## src/rtl/npc_fetch_ctrl.sv

```systemverilog
// npc_fetch_ctrl: fetch-side next-PC controller with imem req/ready handshake.
//
// Holds the fetch PC and issues one word-aligned fetch at a time to imem.
// Branch, jump and jr redirects come from the ID stage. Every redirect
// honours the MIPS single delay slot: the fetch that completes after the
// redirect (the delay slot) is always issued, and the target follows it.
//
// Ports:
//   clk, rst_n    clock, asynchronous active-low reset
//   stall         IF freeze; only blocks the start of a new fetch
//   imem_req      fetch request (held until imem_ready)
//   imem_addr     fetch address (current PC)
//   imem_ready    imem accepts/returns the word this cycle
//   if_valid      one-cycle pulse after a completed fetch
//   if_pc         address of that completed fetch
//   id_valid      qualifies all id_* / br_* / j_* / jr_* inputs
//   id_pc         PC of the instruction in ID
//   br_en, br_taken, br_imm   conditional branch and its outcome / offset
//   j_en, j_index             j/jal and its index field
//   jr_en, jr_addr            jr/jalr and its register value
//   align_err     one-cycle pulse: jr target had non-zero low bits
//
// Optional feature (macro NPC_BRANCH_STATS_EN): saturating counters
//   stat_br, stat_taken, stat_redir of width STAT_W.

module npc_fetch_ctrl #(
  parameter logic [31:0] RESET_PC = 32'h0000_3000,
  parameter int unsigned STAT_W   = 32
) (
  input  logic              clk,
  input  logic              rst_n,
  input  logic              stall,
  output logic              imem_req,
  output logic [31:0]       imem_addr,
  input  logic              imem_ready,
  output logic              if_valid,
  output logic [31:0]       if_pc,
  input  logic              id_valid,
  input  logic [31:0]       id_pc,
  input  logic              br_en,
  input  logic              br_taken,
  input  logic [15:0]       br_imm,
  input  logic              j_en,
  input  logic [25:0]       j_index,
  input  logic              jr_en,
  input  logic [31:0]       jr_addr,
`ifdef NPC_BRANCH_STATS_EN
  output logic [STAT_W-1:0] stat_br,
  output logic [STAT_W-1:0] stat_taken,
  output logic [STAT_W-1:0] stat_redir,
`endif
  output logic              align_err
);

  typedef enum logic {StRun, StPend} state_e;

  state_e      state_q;
  logic [31:0] pc_q;
  logic [31:0] pend_tgt_q;
  logic        live_q;      // low until the first clock edge after reset
  logic        busy_q;      // a raised request has not yet completed
  logic        if_valid_q;
  logic [31:0] if_pc_q;
  logic        align_err_q;

  logic        redir;
  logic        accept;
  logic        complete;
  logic [31:0] id_pc_plus4;
  logic [31:0] br_off;
  logic [31:0] tgt;

  assign redir       = id_valid & (jr_en | j_en | (br_en & br_taken));
  // Redirects arriving in StPend sit in a delay slot and are dropped.
  assign accept      = redir & (state_q == StRun);
  assign id_pc_plus4 = id_pc + 32'd4;
  assign br_off      = {{14{br_imm[15]}}, br_imm, 2'b00};

  always_comb begin
    tgt = id_pc_plus4 + br_off;
    if (jr_en) begin
      tgt = {jr_addr[31:2], 2'b00};
    end else if (j_en) begin
      tgt = {id_pc_plus4[31:28], j_index, 2'b00};
    end
  end

  // An outstanding request stays up regardless of stall; stall only gates a new one.
  assign imem_req  = live_q & (busy_q | ~stall);
  assign imem_addr = pc_q;
  assign complete  = imem_req & imem_ready;

  assign if_valid  = if_valid_q;
  assign if_pc     = if_pc_q;
  assign align_err = align_err_q;

  always_ff @(posedge clk or negedge rst_n) begin
    if (!rst_n) begin
      state_q     <= StRun;
      pc_q        <= RESET_PC;
      pend_tgt_q  <= 32'h0;
      live_q      <= 1'b0;
      busy_q      <= 1'b0;
      if_valid_q  <= 1'b0;
      if_pc_q     <= 32'h0;
      align_err_q <= 1'b0;
    end else begin
      live_q      <= 1'b1;
      busy_q      <= imem_req & ~imem_ready;
      if_valid_q  <= complete;
      align_err_q <= accept & jr_en & (jr_addr[1:0] != 2'b00);
      if (complete) begin
        if_pc_q <= pc_q;
      end
      case (state_q)
        StRun: begin
          if (complete) begin
            // A redirect seen together with a completion means that fetch was the delay slot.
            pc_q <= accept ? tgt : pc_q + 32'd4;
          end else if (accept) begin
            pend_tgt_q <= tgt;
            state_q    <= StPend;
          end
        end
        StPend: begin
          if (complete) begin
            pc_q    <= pend_tgt_q;
            state_q <= StRun;
          end
        end
        default: state_q <= StRun;
      endcase
    end
  end

`ifdef NPC_BRANCH_STATS_EN
  logic [STAT_W-1:0] stat_br_q, stat_taken_q, stat_redir_q;
  logic [STAT_W-1:0] stat_one;

  assign stat_one = {{(STAT_W-1){1'b0}}, 1'b1};

  always_ff @(posedge clk or negedge rst_n) begin
    if (!rst_n) begin
      stat_br_q    <= '0;
      stat_taken_q <= '0;
      stat_redir_q <= '0;
    end else begin
      if (id_valid && br_en && stat_br_q != '1) begin
        stat_br_q <= stat_br_q + stat_one;
      end
      if (id_valid && br_en && br_taken && stat_taken_q != '1) begin
        stat_taken_q <= stat_taken_q + stat_one;
      end
      if (accept && stat_redir_q != '1) begin
        stat_redir_q <= stat_redir_q + stat_one;
      end
    end
  end

  assign stat_br    = stat_br_q;
  assign stat_taken = stat_taken_q;
  assign stat_redir = stat_redir_q;
`endif

endmodule
```

## config.mk

```make
export PLATFORM = asap7
export DESIGN_NAME = npc_fetch_ctrl
export DESIGN_NICKNAME = d
export VERILOG_FILES = /design/src/rtl/npc_fetch_ctrl.sv
export SDC_FILE = /design/constraint.sdc
export NUM_CORES = 1
export LEC_CHECK = 0
export BUFFER_PORTS_ARGS = -buffer_cell BUFx2_ASAP7_75t_R
export CAP_MARGIN = 20
export CORE_ASPECT_RATIO = 0.75
export CORE_MARGIN = 0.75
export CORE_UTILIZATION = 44
export CORNER = TC
export CTS_CLUSTER_DIAMETER = 50
export DETAILED_ROUTE_END_ITERATION = 10
export MAX_ROUTING_LAYER = M5
export PLACE_DENSITY = 0.66
export SLEW_MARGIN = 25
export SYNTH_ARGS = -nofsm -noshare
export SYNTH_HDL_FRONTEND = slang
export SYNTH_SLANG_ARGS = --single-unit
```

## constraint.sdc

```tcl
# times in ps, capacitances in fF
create_clock -name clk -period 690 [get_ports clk]
set_clock_uncertainty 20 [all_clocks]
set_input_delay 0 -clock clk [delete_from_list [all_inputs] [get_ports clk]]
set_output_delay 0 -clock clk [all_outputs]
set_load 3 [all_outputs]
```

==> results by group, run 1 <==
STA
  • Transition time at the pin with the least slew margin: 227 ps
  • Minimum clock period: 677 ps
  • Setup violations, final: 0
  • Fin. max-slew vios: 0
  • Aggregate negative setup slack: 0 ps
  • Count of final hold-check violations: 14
  • Peak clock frequency supported by timing: 1.48 GHz
  • Least setup slack across all paths after layout: 13.0 ps
  • Worst slew slack as a fraction of its limit: 29.2%
  • Unrepaired setup endpoints after global routing: no
  • Final worst hold slack: -3.78 ps
  • Crit share post-route: 98.1%

Outcome
  • Result of the run: finished, violations left
  • Violated checks: negative hold slack

Logic synthesis
  • Top_reg_cell synth: DFFASRHQNx1_ASAP7_75t_R
  • Netlist Area Pre-Place: 142 µm²
  • Synth area leader: DFFASRHQNx1_ASAP7_75t_R
  • Count of distinct cell types in the synthesized netlist: 40
  • #FFs+latches synth: 101
  • Yosys synthesis warning count: 1
  • Post-synthesis average cell area: 0.125 µm²
  • Main area contributors after synthesis: DFFASRHQNx1_ASAP7_75t_R, XNOR2x2_ASAP7_75t_R, AO21x1_ASAP7_75t_R
  • Synth top area share: 27.0%
  • Register area share after synthesis: 27.0%
  • Gate count of the mapped netlist: 1,134
  • FFs w/ async S/R, synth: 100%

Route
  • Routed wire length: 3.86 mm
  • Detailed-routed wire length on M4: 424 µm
  • Avg Vias per Cell: 7.64
  • 1st-iter DRT viols: 372
  • 1st-pass router iterations: 4
  • Uppermost routed layer: M5
  • Number of DRC violations after detailed routing: 0
  • Routed length per instance: 2.33 µm
  • Detailed-routing wirelength on M2: 1.53 mm
  • M3 WL post-DR: 1.81 mm
  • Vias: 12,669
  • Number of routed nets with antenna violations: 0

Global routing
  • Total routing resource utilization after global routing: 15.9%
  • Global-route wire length before repair: 5.91 mm
  • Vias in the first global route: 11,493
  • Total global routing overflow: 0
  • Maximum number of pins on one net before global-route repair: 66

Clock tree
  • Post-CTS setup buffers: 0
  • Number of buffers between clock root and the deepest sink: 2
  • Clock buffer count from CTS: 9
  • Buffer cell driving the clock tree root: BUFx4_ASAP7_75t_R
  • H-tree levels: 3
  • CTS tree: built
  • Hold buffer count at CTS: 173
  • Clock slew seen by the registers of the worst setup and hold paths: 28 ps
  • Post-cts gate resize count: 0
  • Clock latency reported for the late side of the worst-skew pair: 68 ps
  • Number of clock sinks seen by CTS: 101

Power
  • Reported leakage power: 0.124 µW
  • Power per cell area: 4550 nW/µm²
  • IR Drop Worst-Case VDD: 2.23 mV

Placed design
  • Estimated wirelength of the detail-placed design: 2.91 mm
  • PortBufs: 181
  • Final RePlAce weighted congestion: 0.643
  • Worst setup timing slack at the placement stage: 46.8 ps

Worst setup path
  • Critical Path End Type: register
  • Required time at the worst-slack endpoint: 720 ps
  • Startpoint kind of the worst setup timing path: register
  • Crit Path Max Fanout: 6
  • Critical path class: register to register
  • Arr. time, crit path: 707 ps

Finish
  • Number of filler cells placed in the layout: 1,796
  • Area added between synthesis and finish: 22.2%
  • Layout cell share with drive strength beyond 1: 46.8%
  • Layout Nets: 1,655
  • Footprint of the multi-input gates: 92.0 µm²
  • Storage cell area: 38.3 µm²
  • Number of diodes: 0

Hold path
  • Worst min path class: primary input to asynchronous set/reset pin

Die
  • Vertical extent of the die: 17.0 µm
  • Top-level port count: 182
  • Effective utilization at floorplan: 44.5%
  • Die boundary width: 22.2 µm
  • Die outline area: 379 µm²
  • Core ar.: 318 µm²
  • Total number of placement rows: 57

Flow run
  • Max-cap violations: 0
## cell type report
| class | count | share of cell area (%) |
|---|---|---|
| clock buffer | 15 | 1.13 |
| clock inverter | 1 | 0.0506 |
| inverter | 130 | 3.29 |
| multi-input combinational | 825 | 53.2 |
| sequential | 101 | 22.1 |
| tap | 114 | 1.92 |
| tie | 102 | 2.58 |
| timing repair buffer | 370 | 15.7 |
## worst max-delay path: stages, from the launching register on
cell,delay [ps]
DFFASRHQNx1_ASAP7_75t_R,82
OR5x1_ASAP7_75t_R,63
OR5x1_ASAP7_75t_R,72
OR4x1_ASAP7_75t_R,55
OR3x1_ASAP7_75t_R,47
OR4x1_ASAP7_75t_R,47
OR4x1_ASAP7_75t_R,48
OR3x1_ASAP7_75t_R,43
OR3x1_ASAP7_75t_R,40
AND2x2_ASAP7_75t_R,24
OR4x1_ASAP7_75t_R,36
OA211x2_ASAP7_75t_R,39
AOI22x1_ASAP7_75t_R,15
BUFx2_ASAP7_75t_R,26
## logic make-up after synthesis
family | after synthesis | synth area share, %
xor+xnor | 86 | 9.74
buf+inv | 207 | 7.98
flops | 101 | 27.0
fa+ha+maj | 6 | 0.607
compound gates | 377 | 31.0
other cells | 1 | 0.0309
simple gates | 356 | 23.6
## cell usage after synthesis (29+ instances only)
cell type                number
NAND2x1_ASAP7_75t_R          86
OA211x2_ASAP7_75t_R          38
XNOR2x2_ASAP7_75t_R          68
INVx1_ASAP7_75t_R           130
OR3x1_ASAP7_75t_R            29
OA21x2_ASAP7_75t_R           90
AND3x1_ASAP7_75t_R           47
AND2x2_ASAP7_75t_R           62
AOI21x1_ASAP7_75t_R          33
AO21x1_ASAP7_75t_R          108
DFFASRHQNx1_ASAP7_75t_R     101
AND4x1_ASAP7_75t_R           33
BUFx2_ASAP7_75t_R            77
## report_power, final
group	total [µW]	leakage (µW)	switching, µW	internal, µW
logic	404	0.103	200	204
clock network	111	0.00264	57.1	53.5
registers	273	0.0188	38.3	234
## through the flow
| step | hold WS, ps | util (%) | instance area [µm²] | total power [µW] | instances |
|---|---|---|---|---|---|
| floorplan | -46.7 | - | 146 | 562 | 1235 |
| global placement | 13.4 | 49.7 | 158 | 649 | 1468 |
| detailed placement | 13.6 | 49.7 | 158 | 652 | 1468 |
| CTS | 0.432 | 54.3 | 173 | 787 | 1657 |
| global route | 0.143 | 54.4 | 173 | 815 | 1658 |
| finish | -3.78 | 54.4 | 173 | 788 | 1658 |
## routing by layer
layer  global-route usage (%)  vias to the layer above
M1                          -                     4723
M2                       31.0                     6944
M3                       23.8                      864
M4                       3.21                      138
M5                       1.81                        0
M6                          -                        0
M7                          -                        -
## sequential cells by signal (all words and copies together) (netlist names)
signal / count
busy_q: 1
state_q: 1
live_q: 1
align_err: 1
pend_tgt_q: 32
if_valid: 1
imem_addr: 32
if_pc: 32
## final timing paths
| kind | start | endpoint | slack, ps | cells past startpoint |
|---|---|---|---|---|
| max | imem_addr[2] | imem_addr[30] | 13 | 13 |
| min | rst_n | if_pc[22] | -4 | 5 |
| max reg2reg | imem_addr[2] | imem_addr[30] | 13 | 13 |
| min reg2reg | pend_tgt_q[20] | pend_tgt_q[20] | 37 | 1 |
| max in group asynchronous | rst_n | imem_addr[13] | 573 | 5 |
| min in group clk | j_index[1] | pend_tgt_q[3] | 3 | 6 |
## layout by cell type (no fill, tap or decap), types with 13 or more instances in the layout
cell                     count
OR5x1_ASAP7_75t_R           13
OA211x2_ASAP7_75t_R         38
XOR2x2_ASAP7_75t_R          18
OR2x2_ASAP7_75t_R           20
OR4x1_ASAP7_75t_R           22
DFFASRHQNx1_ASAP7_75t_R    101
AND4x1_ASAP7_75t_R          33
BUFx3_ASAP7_75t_R           17
OR3x1_ASAP7_75t_R           29
AO221x1_ASAP7_75t_R         18
BUFx2_ASAP7_75t_R          354
NOR2x1_ASAP7_75t_R          24
OAI21x1_ASAP7_75t_R         17
AO21x1_ASAP7_75t_R         108
AND2x2_ASAP7_75t_R          62
AOI21x1_ASAP7_75t_R         33
TIEHIx1_ASAP7_75t_R        102
NAND2x1_ASAP7_75t_R         86
XNOR2x2_ASAP7_75t_R         68
OA21x2_ASAP7_75t_R          90
INVx1_ASAP7_75t_R          130
AND3x1_ASAP7_75t_R          47
No activity file was read; power rests on OpenSTA's default activity.
==> run 2: changes to the inputs <==
--- a/config.mk
+++ b/config.mk
@@ -6,15 +6,17 @@
 export NUM_CORES = 1
 export LEC_CHECK = 0
 export BUFFER_PORTS_ARGS = -buffer_cell BUFx2_ASAP7_75t_R
-export CAP_MARGIN = 20
+export CAP_MARGIN = 30
 export CORE_ASPECT_RATIO = 0.75
 export CORE_MARGIN = 0.75
 export CORE_UTILIZATION = 44
 export CORNER = TC
 export CTS_CLUSTER_DIAMETER = 50
 export DETAILED_ROUTE_END_ITERATION = 10
+export GPL_TIMING_DRIVEN = 0
 export MAX_ROUTING_LAYER = M5
 export PLACE_DENSITY = 0.66
+export RECOVER_POWER = 100
 export SLEW_MARGIN = 25
 export SYNTH_ARGS = -nofsm -noshare
 export SYNTH_HDL_FRONTEND = slang
==> run 2 against run 1 <==
The run now ends clean. Sequential power about the same. Clock power is 7% lower. Utilization up 1.5 points. Register-to-register slack lost 3 ps. Via count grew 5.8%. Design area increased by 2.8%. Routed wire length grew 11%. Worst hold slack improved by 6.2 ps. Final cell count grew 4.0%. Die area unchanged. Critical path depth stayed put. Critical path type unchanged. Critical endpoint unchanged. Highest routed layer unchanged.
==> results by group, run 2 (synthesis gave the netlist of run 1 again) <==
STA
  • Setup violations, final: 0
  • Transition time at the pin with the least slew margin: 195 ps
  • Aggregate negative setup slack: 0 ps
  • Worst slew slack as a fraction of its limit: 39.2%
  • Peak clock frequency supported by timing: 1.47 GHz
  • Count of final hold-check violations: 0
  • Least setup slack across all paths after layout: 9.63 ps
  • Crit share post-route: 98.6%
  • Minimum clock period: 680 ps
  • Unrepaired setup endpoints after global routing: no
  • Fin. max-slew vios: 0

Route
  • Avg Vias per Cell: 7.77
  • Detailed-routed wire length on M4: 589 µm
  • Uppermost routed layer: M5
  • Vias: 13,398
  • Number of routed nets with antenna violations: 0
  • 1st-iter DRT viols: 302
  • Number of DRC violations after detailed routing: 0
  • Routed wire length: 4.28 mm
  • Routed length per instance: 2.48 µm
  • Detailed-routing wirelength on M2: 1.69 mm
  • M3 WL post-DR: 1.90 mm
  • 1st-pass router iterations: 4

Worst setup path
  • Register-to-register path setup slack: 10 ps
  • Startpoint kind of the worst setup timing path: register
  • Arr. time, crit path: 709 ps
  • Required time at the worst-slack endpoint: 719 ps
  • Crit Path Max Fanout: 7
  • Critical path class: register to register
  • Critical Path End Type: register

Clock tree
  • Number of clock sinks seen by CTS: 101
  • Clock slew seen by the registers of the worst setup and hold paths: 30 ps
  • CTS tree: built
  • H-tree levels: 3
  • Number of buffers between clock root and the deepest sink: 2
  • Clock buffer count from CTS: 9
  • Clock latency reported for the late side of the worst-skew pair: 71 ps
  • Buffer cell driving the clock tree root: BUFx4_ASAP7_75t_R

Die
  • Effective utilization at floorplan: 44.5%
  • Die boundary width: 22.2 µm
  • Vertical extent of the die: 17.0 µm
  • Total number of placement rows: 57
  • Core ar.: 318 µm²
  • Die outline area: 379 µm²
  • Top-level port count: 182

Finish
  • Footprint of the multi-input gates: 92.0 µm²
  • Most frequent cells in the layout: BUFx2_ASAP7_75t_R, INVx1_ASAP7_75t_R, AO21x1_ASAP7_75t_R, TIEHIx1_ASAP7_75t_R, DFFASRHQNx1_ASAP7_75t_R
  • Number of diodes: 0
  • Layout Nets: 1,722
  • Layout cell share with drive strength beyond 1: 49.1%
  • Number of filler cells placed in the layout: 1,851
  • Most common cell after layout, fill and taps aside: BUFx2_ASAP7_75t_R
  • Final core occ: 55.9%
  • Area added between synthesis and finish: 25.6%
  • Storage cell area: 38.3 µm²

Power
  • Sw power: 304 µW
  • Reg power frac: 34.0%
  • IR Drop Worst-Case VDD: 2.22 mV
  • Power per cell area: 4470 nW/µm²
  • Switching Share: 38.2%
  • Combinational Power Share: 53.0%
  • Clock power frac: 13.0%
  • Cell-internal power: 491 µW
  • Reported leakage power: 0.130 µW

Global routing
  • Global-route wire length before repair: 6.35 mm
  • Total global routing overflow: 0
  • Maximum number of pins on one net before global-route repair: 43
  • Vias in the first global route: 11,772
  • Total routing resource utilization after global routing: 17.5%

Placed design
  • PortBufs: 168
  • Final RePlAce weighted congestion: 0.664
  • Worst setup timing slack at the placement stage: 5.59 ps
  • Estimated wirelength of the detail-placed design: 3.35 mm

Hold path
  • Worst min path class: primary input to register

Outcome
  • Result of the run: completed

Flow run
  • Max-cap violations: 0
-- run 2: critical path: stages (launching register included) --
cell and delay (ps):
DFFASRHQNx1_ASAP7_75t_R 75, OR5x1_ASAP7_75t_R 62, OR5x2_ASAP7_75t_R 74, OR4x1_ASAP7_75t_R 52, OR3x1_ASAP7_75t_R 47, OR4x1_ASAP7_75t_R 42, BUFx2_ASAP7_75t_R 30, OR4x1_ASAP7_75t_R 53
OR3x1_ASAP7_75t_R 45, OR3x1_ASAP7_75t_R 42, AND2x2_ASAP7_75t_R 25, OR4x1_ASAP7_75t_R 37, OA211x2_ASAP7_75t_R 39, AOI22x1_ASAP7_75t_R 14
-- run 2: routing by layer --
metal	vias to the layer above	global-route usage, %
M1	4857	-
M3	1131	24.7
M4	147	4.00
M5	0	1.92
M2	7263	35.6
M7	-	-
M6	0	-
-- run 2: power groups by stage --
stage,clock network (µW),logic (µW),registers [µW]
after floorplan,0,292,270
after global placement,0,381,276
after detailed placement,0,385,276
after CTS,103,415,271
after global routing,109,439,273
final,103,421,271
-- run 2: path summary, 6_finish.rpt --
| kind | start | end | depth (start not counted) |
|---|---|---|---|
| max in group asynchronous | rst_n | imem_addr[2] | 7 |
| setup reg to reg | imem_addr[3] | imem_addr[30] | 13 |
| hold / removal | id_pc[0] | imem_addr[0] | 6 |
| hold reg to reg | if_pc[17] | if_pc[17] | 1 |
| setup / recovery | imem_addr[3] | imem_addr[30] | 13 |
| min in group asynchronous | rst_n | if_pc[20] | 5 |
-- run 2: cell type report --
| class | count | share of cell area, % |
|---|---|---|
| clock buffer | 14 | 0.926 |
| tap | 114 | 1.87 |
| buffer | 77 | 3.16 |
| multi-input combinational | 825 | 51.7 |
| tie | 102 | 2.51 |
| sequential | 101 | 21.5 |
| timing repair buffer | 360 | 15.0 |
| inverter | 130 | 3.20 |
| clock inverter | 2 | 0.0902 |
-- run 2: timing repair --
action	CTS	global route
setup buffers	0	6
endpoints found under the hold margin	192	5
endpoints found under the setup margin	0	1
resized for setup	0	1
hold buffers	177	6
-- run 2: through the flow --
step           instance area, µm²  cells  power, µW  hold WS, ps
2_1_floorplan                 146   1235        562        -46.7
3_3_place_gp                  162   1517        656         15.0
3_5_place_dp                  163   1520        661         5.86
4_1_cts                       177   1713        789       0.0642
5_1_grt                       178   1725        821        0.217
6_report                      178   1725        795         2.40
==> run 3: changes to the inputs <==
--- a/config.mk
+++ b/config.mk
@@ -7,7 +7,7 @@
 export LEC_CHECK = 0
 export BUFFER_PORTS_ARGS = -buffer_cell BUFx2_ASAP7_75t_R
 export CAP_MARGIN = 30
-export CORE_ASPECT_RATIO = 0.75
+export CORE_ASPECT_RATIO = 1.75
 export CORE_MARGIN = 0.75
 export CORE_UTILIZATION = 44
 export CORNER = TC
==> run 3 against run 2 <==
Worst setup slack worse by 2.5 ps. Highest routed layer unchanged. Routed wire length is 5.5% lower. Die area rose by 0.41%. Global-route usage decreased by 0.85 points. Sequential cell count unchanged.
==> results by group, run 3 (synthesis gave the netlist of run 1 again) <==
Outcome
  • Result of the run: completed

Finish
  • Most frequent cells in the layout: BUFx2_ASAP7_75t_R, INVx1_ASAP7_75t_R, AO21x1_ASAP7_75t_R, TIEHIx1_ASAP7_75t_R, DFFASRHQNx1_ASAP7_75t_R
  • Post-route cell area: 176 µm²
  • Layout Nets: 1,661
  • Most common cell after layout, fill and taps aside: BUFx2_ASAP7_75t_R
  • Number of filler cells placed in the layout: 1,772
  • Number of diodes: 0
  • Layout cell share with drive strength beyond 1: 47.1%
  • Area added between synthesis and finish: 23.9%

Worst setup path
  • Required time at the worst-slack endpoint: 707 ps
  • Slowest Stage Delay on Critical Path: 74 ps
  • Worst reg2reg path endpoint: imem_addr[30]
  • Number of cells traversed by the worst register-to-register path: 13
  • Arr. time, crit path: 700 ps
  • Critical Path End Type: register
  • List of cells traversed by the critical path: OR5x1 -> OR5x2 -> OR4x1 -> OR3x1 -> OR4x1 -> BUFx2 -> OR4x1 -> OR3x1 -> OR3x1 -> AND2x2 -> OR4x1 -> OA211x2 -> AOI22x1
  • Master of the slowest instance on the critical path: OR5x2_ASAP7_75t_R
  • Critical path class: register to register
  • Worst flop-to-flop path startpoint: imem_addr[3]
  • Register-to-register path setup slack: 7 ps
  • Most common cell type on the critical path: OR4x1_ASAP7_75t_R
  • Number of buffers and inverters on the critical path: 1
  • Startpoint kind of the worst setup timing path: register
  • Timing startpoint of the critical path: imem_addr[3]
  • Crit Path Max Fanout: 7
  • Family of cells with the greatest summed delay on the critical path: simple AND/OR/NAND/NOR gates

Hold path
  • Start point of the worst hold path: j_index[5]
  • Worst Hold End: pend_tgt_q[7]
  • Cell depth of the worst hold path: 6
  • Worst min path class: primary input to register

Global routing
  • Vias in the first global route: 11,512
  • Maximum number of pins on one net before global-route repair: 45
  • Total routing resource utilization after global routing: 16.7%
  • Global-route wire length before repair: 6.10 mm
  • Total global routing overflow: 0

Route
  • Routed length per instance: 2.35 µm
  • Routed wire length: 4.04 mm
  • Number of routed nets with antenna violations: 0
  • 1st-pass router iterations: 4
  • Avg Vias per Cell: 7.17
  • Vias: 12,363
  • 1st-iter DRT viols: 286
  • Number of DRC violations after detailed routing: 0

STA
  • Fin. max-slew vios: 0
  • Worst slew slack as a fraction of its limit: 29.9%
  • Aggregate negative setup slack: 0 ps
  • Crit share post-route: 99.0%
  • Unrepaired setup endpoints after global routing: no
  • Minimum clock period: 683 ps
  • Peak clock frequency supported by timing: 1.46 GHz
  • Transition time at the pin with the least slew margin: 224 ps
  • Setup violations, final: 0
  • Count of final hold-check violations: 0

Power
  • Reg power frac: 33.8%
  • Power per cell area: 4560 nW/µm²
  • Clock power frac: 16.0%
  • Cell-internal power: 504 µW
  • Sw power: 296 µW
  • Switching Share: 37.0%
  • Reported leakage power: 0.126 µW
  • IR Drop Worst-Case VDD: 1.63 mV
  • Combinational Power Share: 50.2%

Clock tree
  • Clock latency reported for the late side of the worst-skew pair: 59 ps
  • CTS tree: built
  • Number of clock sinks seen by CTS: 101
  • H-tree levels: 3
  • Clock slew seen by the registers of the worst setup and hold paths: 20 ps
  • Buffer cell driving the clock tree root: BUFx8_ASAP7_75t_R
  • Number of buffers between clock root and the deepest sink: 2
  • Clock buffer count from CTS: 9

Die
  • Total number of placement rows: 87
  • Die boundary width: 15.1 µm
  • Effective utilization at floorplan: 44.5%
  • Top-level port count: 182
  • Die outline area: 380 µm²
  • Vertical extent of the die: 25.2 µm
  • Core ar.: 318 µm²

Placed design
  • Instance area at placement: 164 µm²
  • PortBufs: 168
  • Final RePlAce weighted congestion: 0.699
  • Estimated wirelength of the detail-placed design: 3.38 mm

Flow run
  • Max-cap violations: 0
## run 3: power by group through the flow
stage / clock network (µW) / logic [µW] / registers [µW]
2_1_floorplan: 0 / 292 / 270
3_3_place_gp: 0 / 378 / 275
3_5_place_dp: 0 / 382 / 275
4_1_cts: 129 / 403 / 270
5_1_grt: 133 / 420 / 273
6_report: 128 / 402 / 270
## run 3: repair_timing
item	4_1_cts	5_1_grt
hold endpoints to repair	125	1
resized for setup	0	1
hold buffers	125	1
pin swaps	0	1
endpoints found under the setup margin	1	1
setup buffers	1	2
## run 3: how the worst max path moves through the flow
stage,to,slack (ps),depth (start not counted)
after floorplan,imem_addr[30],48,13
after global placement,imem_addr[30],0.6,13
after detailed placement,imem_addr[30],-3,13
after CTS,imem_addr[30],7,13
after global routing,imem_addr[30],0.9,13
final,imem_addr[30],7,13
## run 3: cell type report
cell class,instances,area [µm²],share of cell area [%]
sequential,101,38.3,21.8
clock inverter,2,0.146,0.0830
multi-input combinational,825,92.0,52.4
timing repair buffer,299,21.9,12.4
tap,174,5.07,2.89
buffer,77,5.61,3.20
inverter,130,5.69,3.24
clock buffer,14,2.41,1.37
tie,102,4.46,2.54
## run 3: worst register-to-register path, stage by stage, from the launching register on
cell and delay (ps):
DFFASRHQNx1_ASAP7_75t_R 72, OR5x1_ASAP7_75t_R 58, OR5x2_ASAP7_75t_R 74, OR4x1_ASAP7_75t_R 56
OR3x1_ASAP7_75t_R 49, OR4x1_ASAP7_75t_R 43, BUFx2_ASAP7_75t_R 30, OR4x1_ASAP7_75t_R 54
OR3x1_ASAP7_75t_R 48, OR3x1_ASAP7_75t_R 42, AND2x2_ASAP7_75t_R 24, OR4x1_ASAP7_75t_R 37
OA211x2_ASAP7_75t_R 39, AOI22x1_ASAP7_75t_R 15
## run 3: per-layer routing
layer	GRT usage [%]	vias up	wire length [µm]
M6	-	0	0
M2	23.6	6818	1250
M5	3.53	0	139
M1	-	4735	-
M3	32.1	706	2370
M7	-	-	0
M4	1.84	104	294
## run 3: stage by stage
stage	total power, µW	cells	utilization (%)	hold WS, ps	setup WS, ps
final	800	1724	55.1	0.869	7.14
after global routing	826	1724	55.1	0.0146	0.854
after CTS	801	1721	55.3	0.0668	7.03
after detailed placement	658	1579	51.6	-9.92	-2.73
after global placement	653	1577	51.3	15.2	0.591
after floorplan	562	1235	-	-46.7	48.2
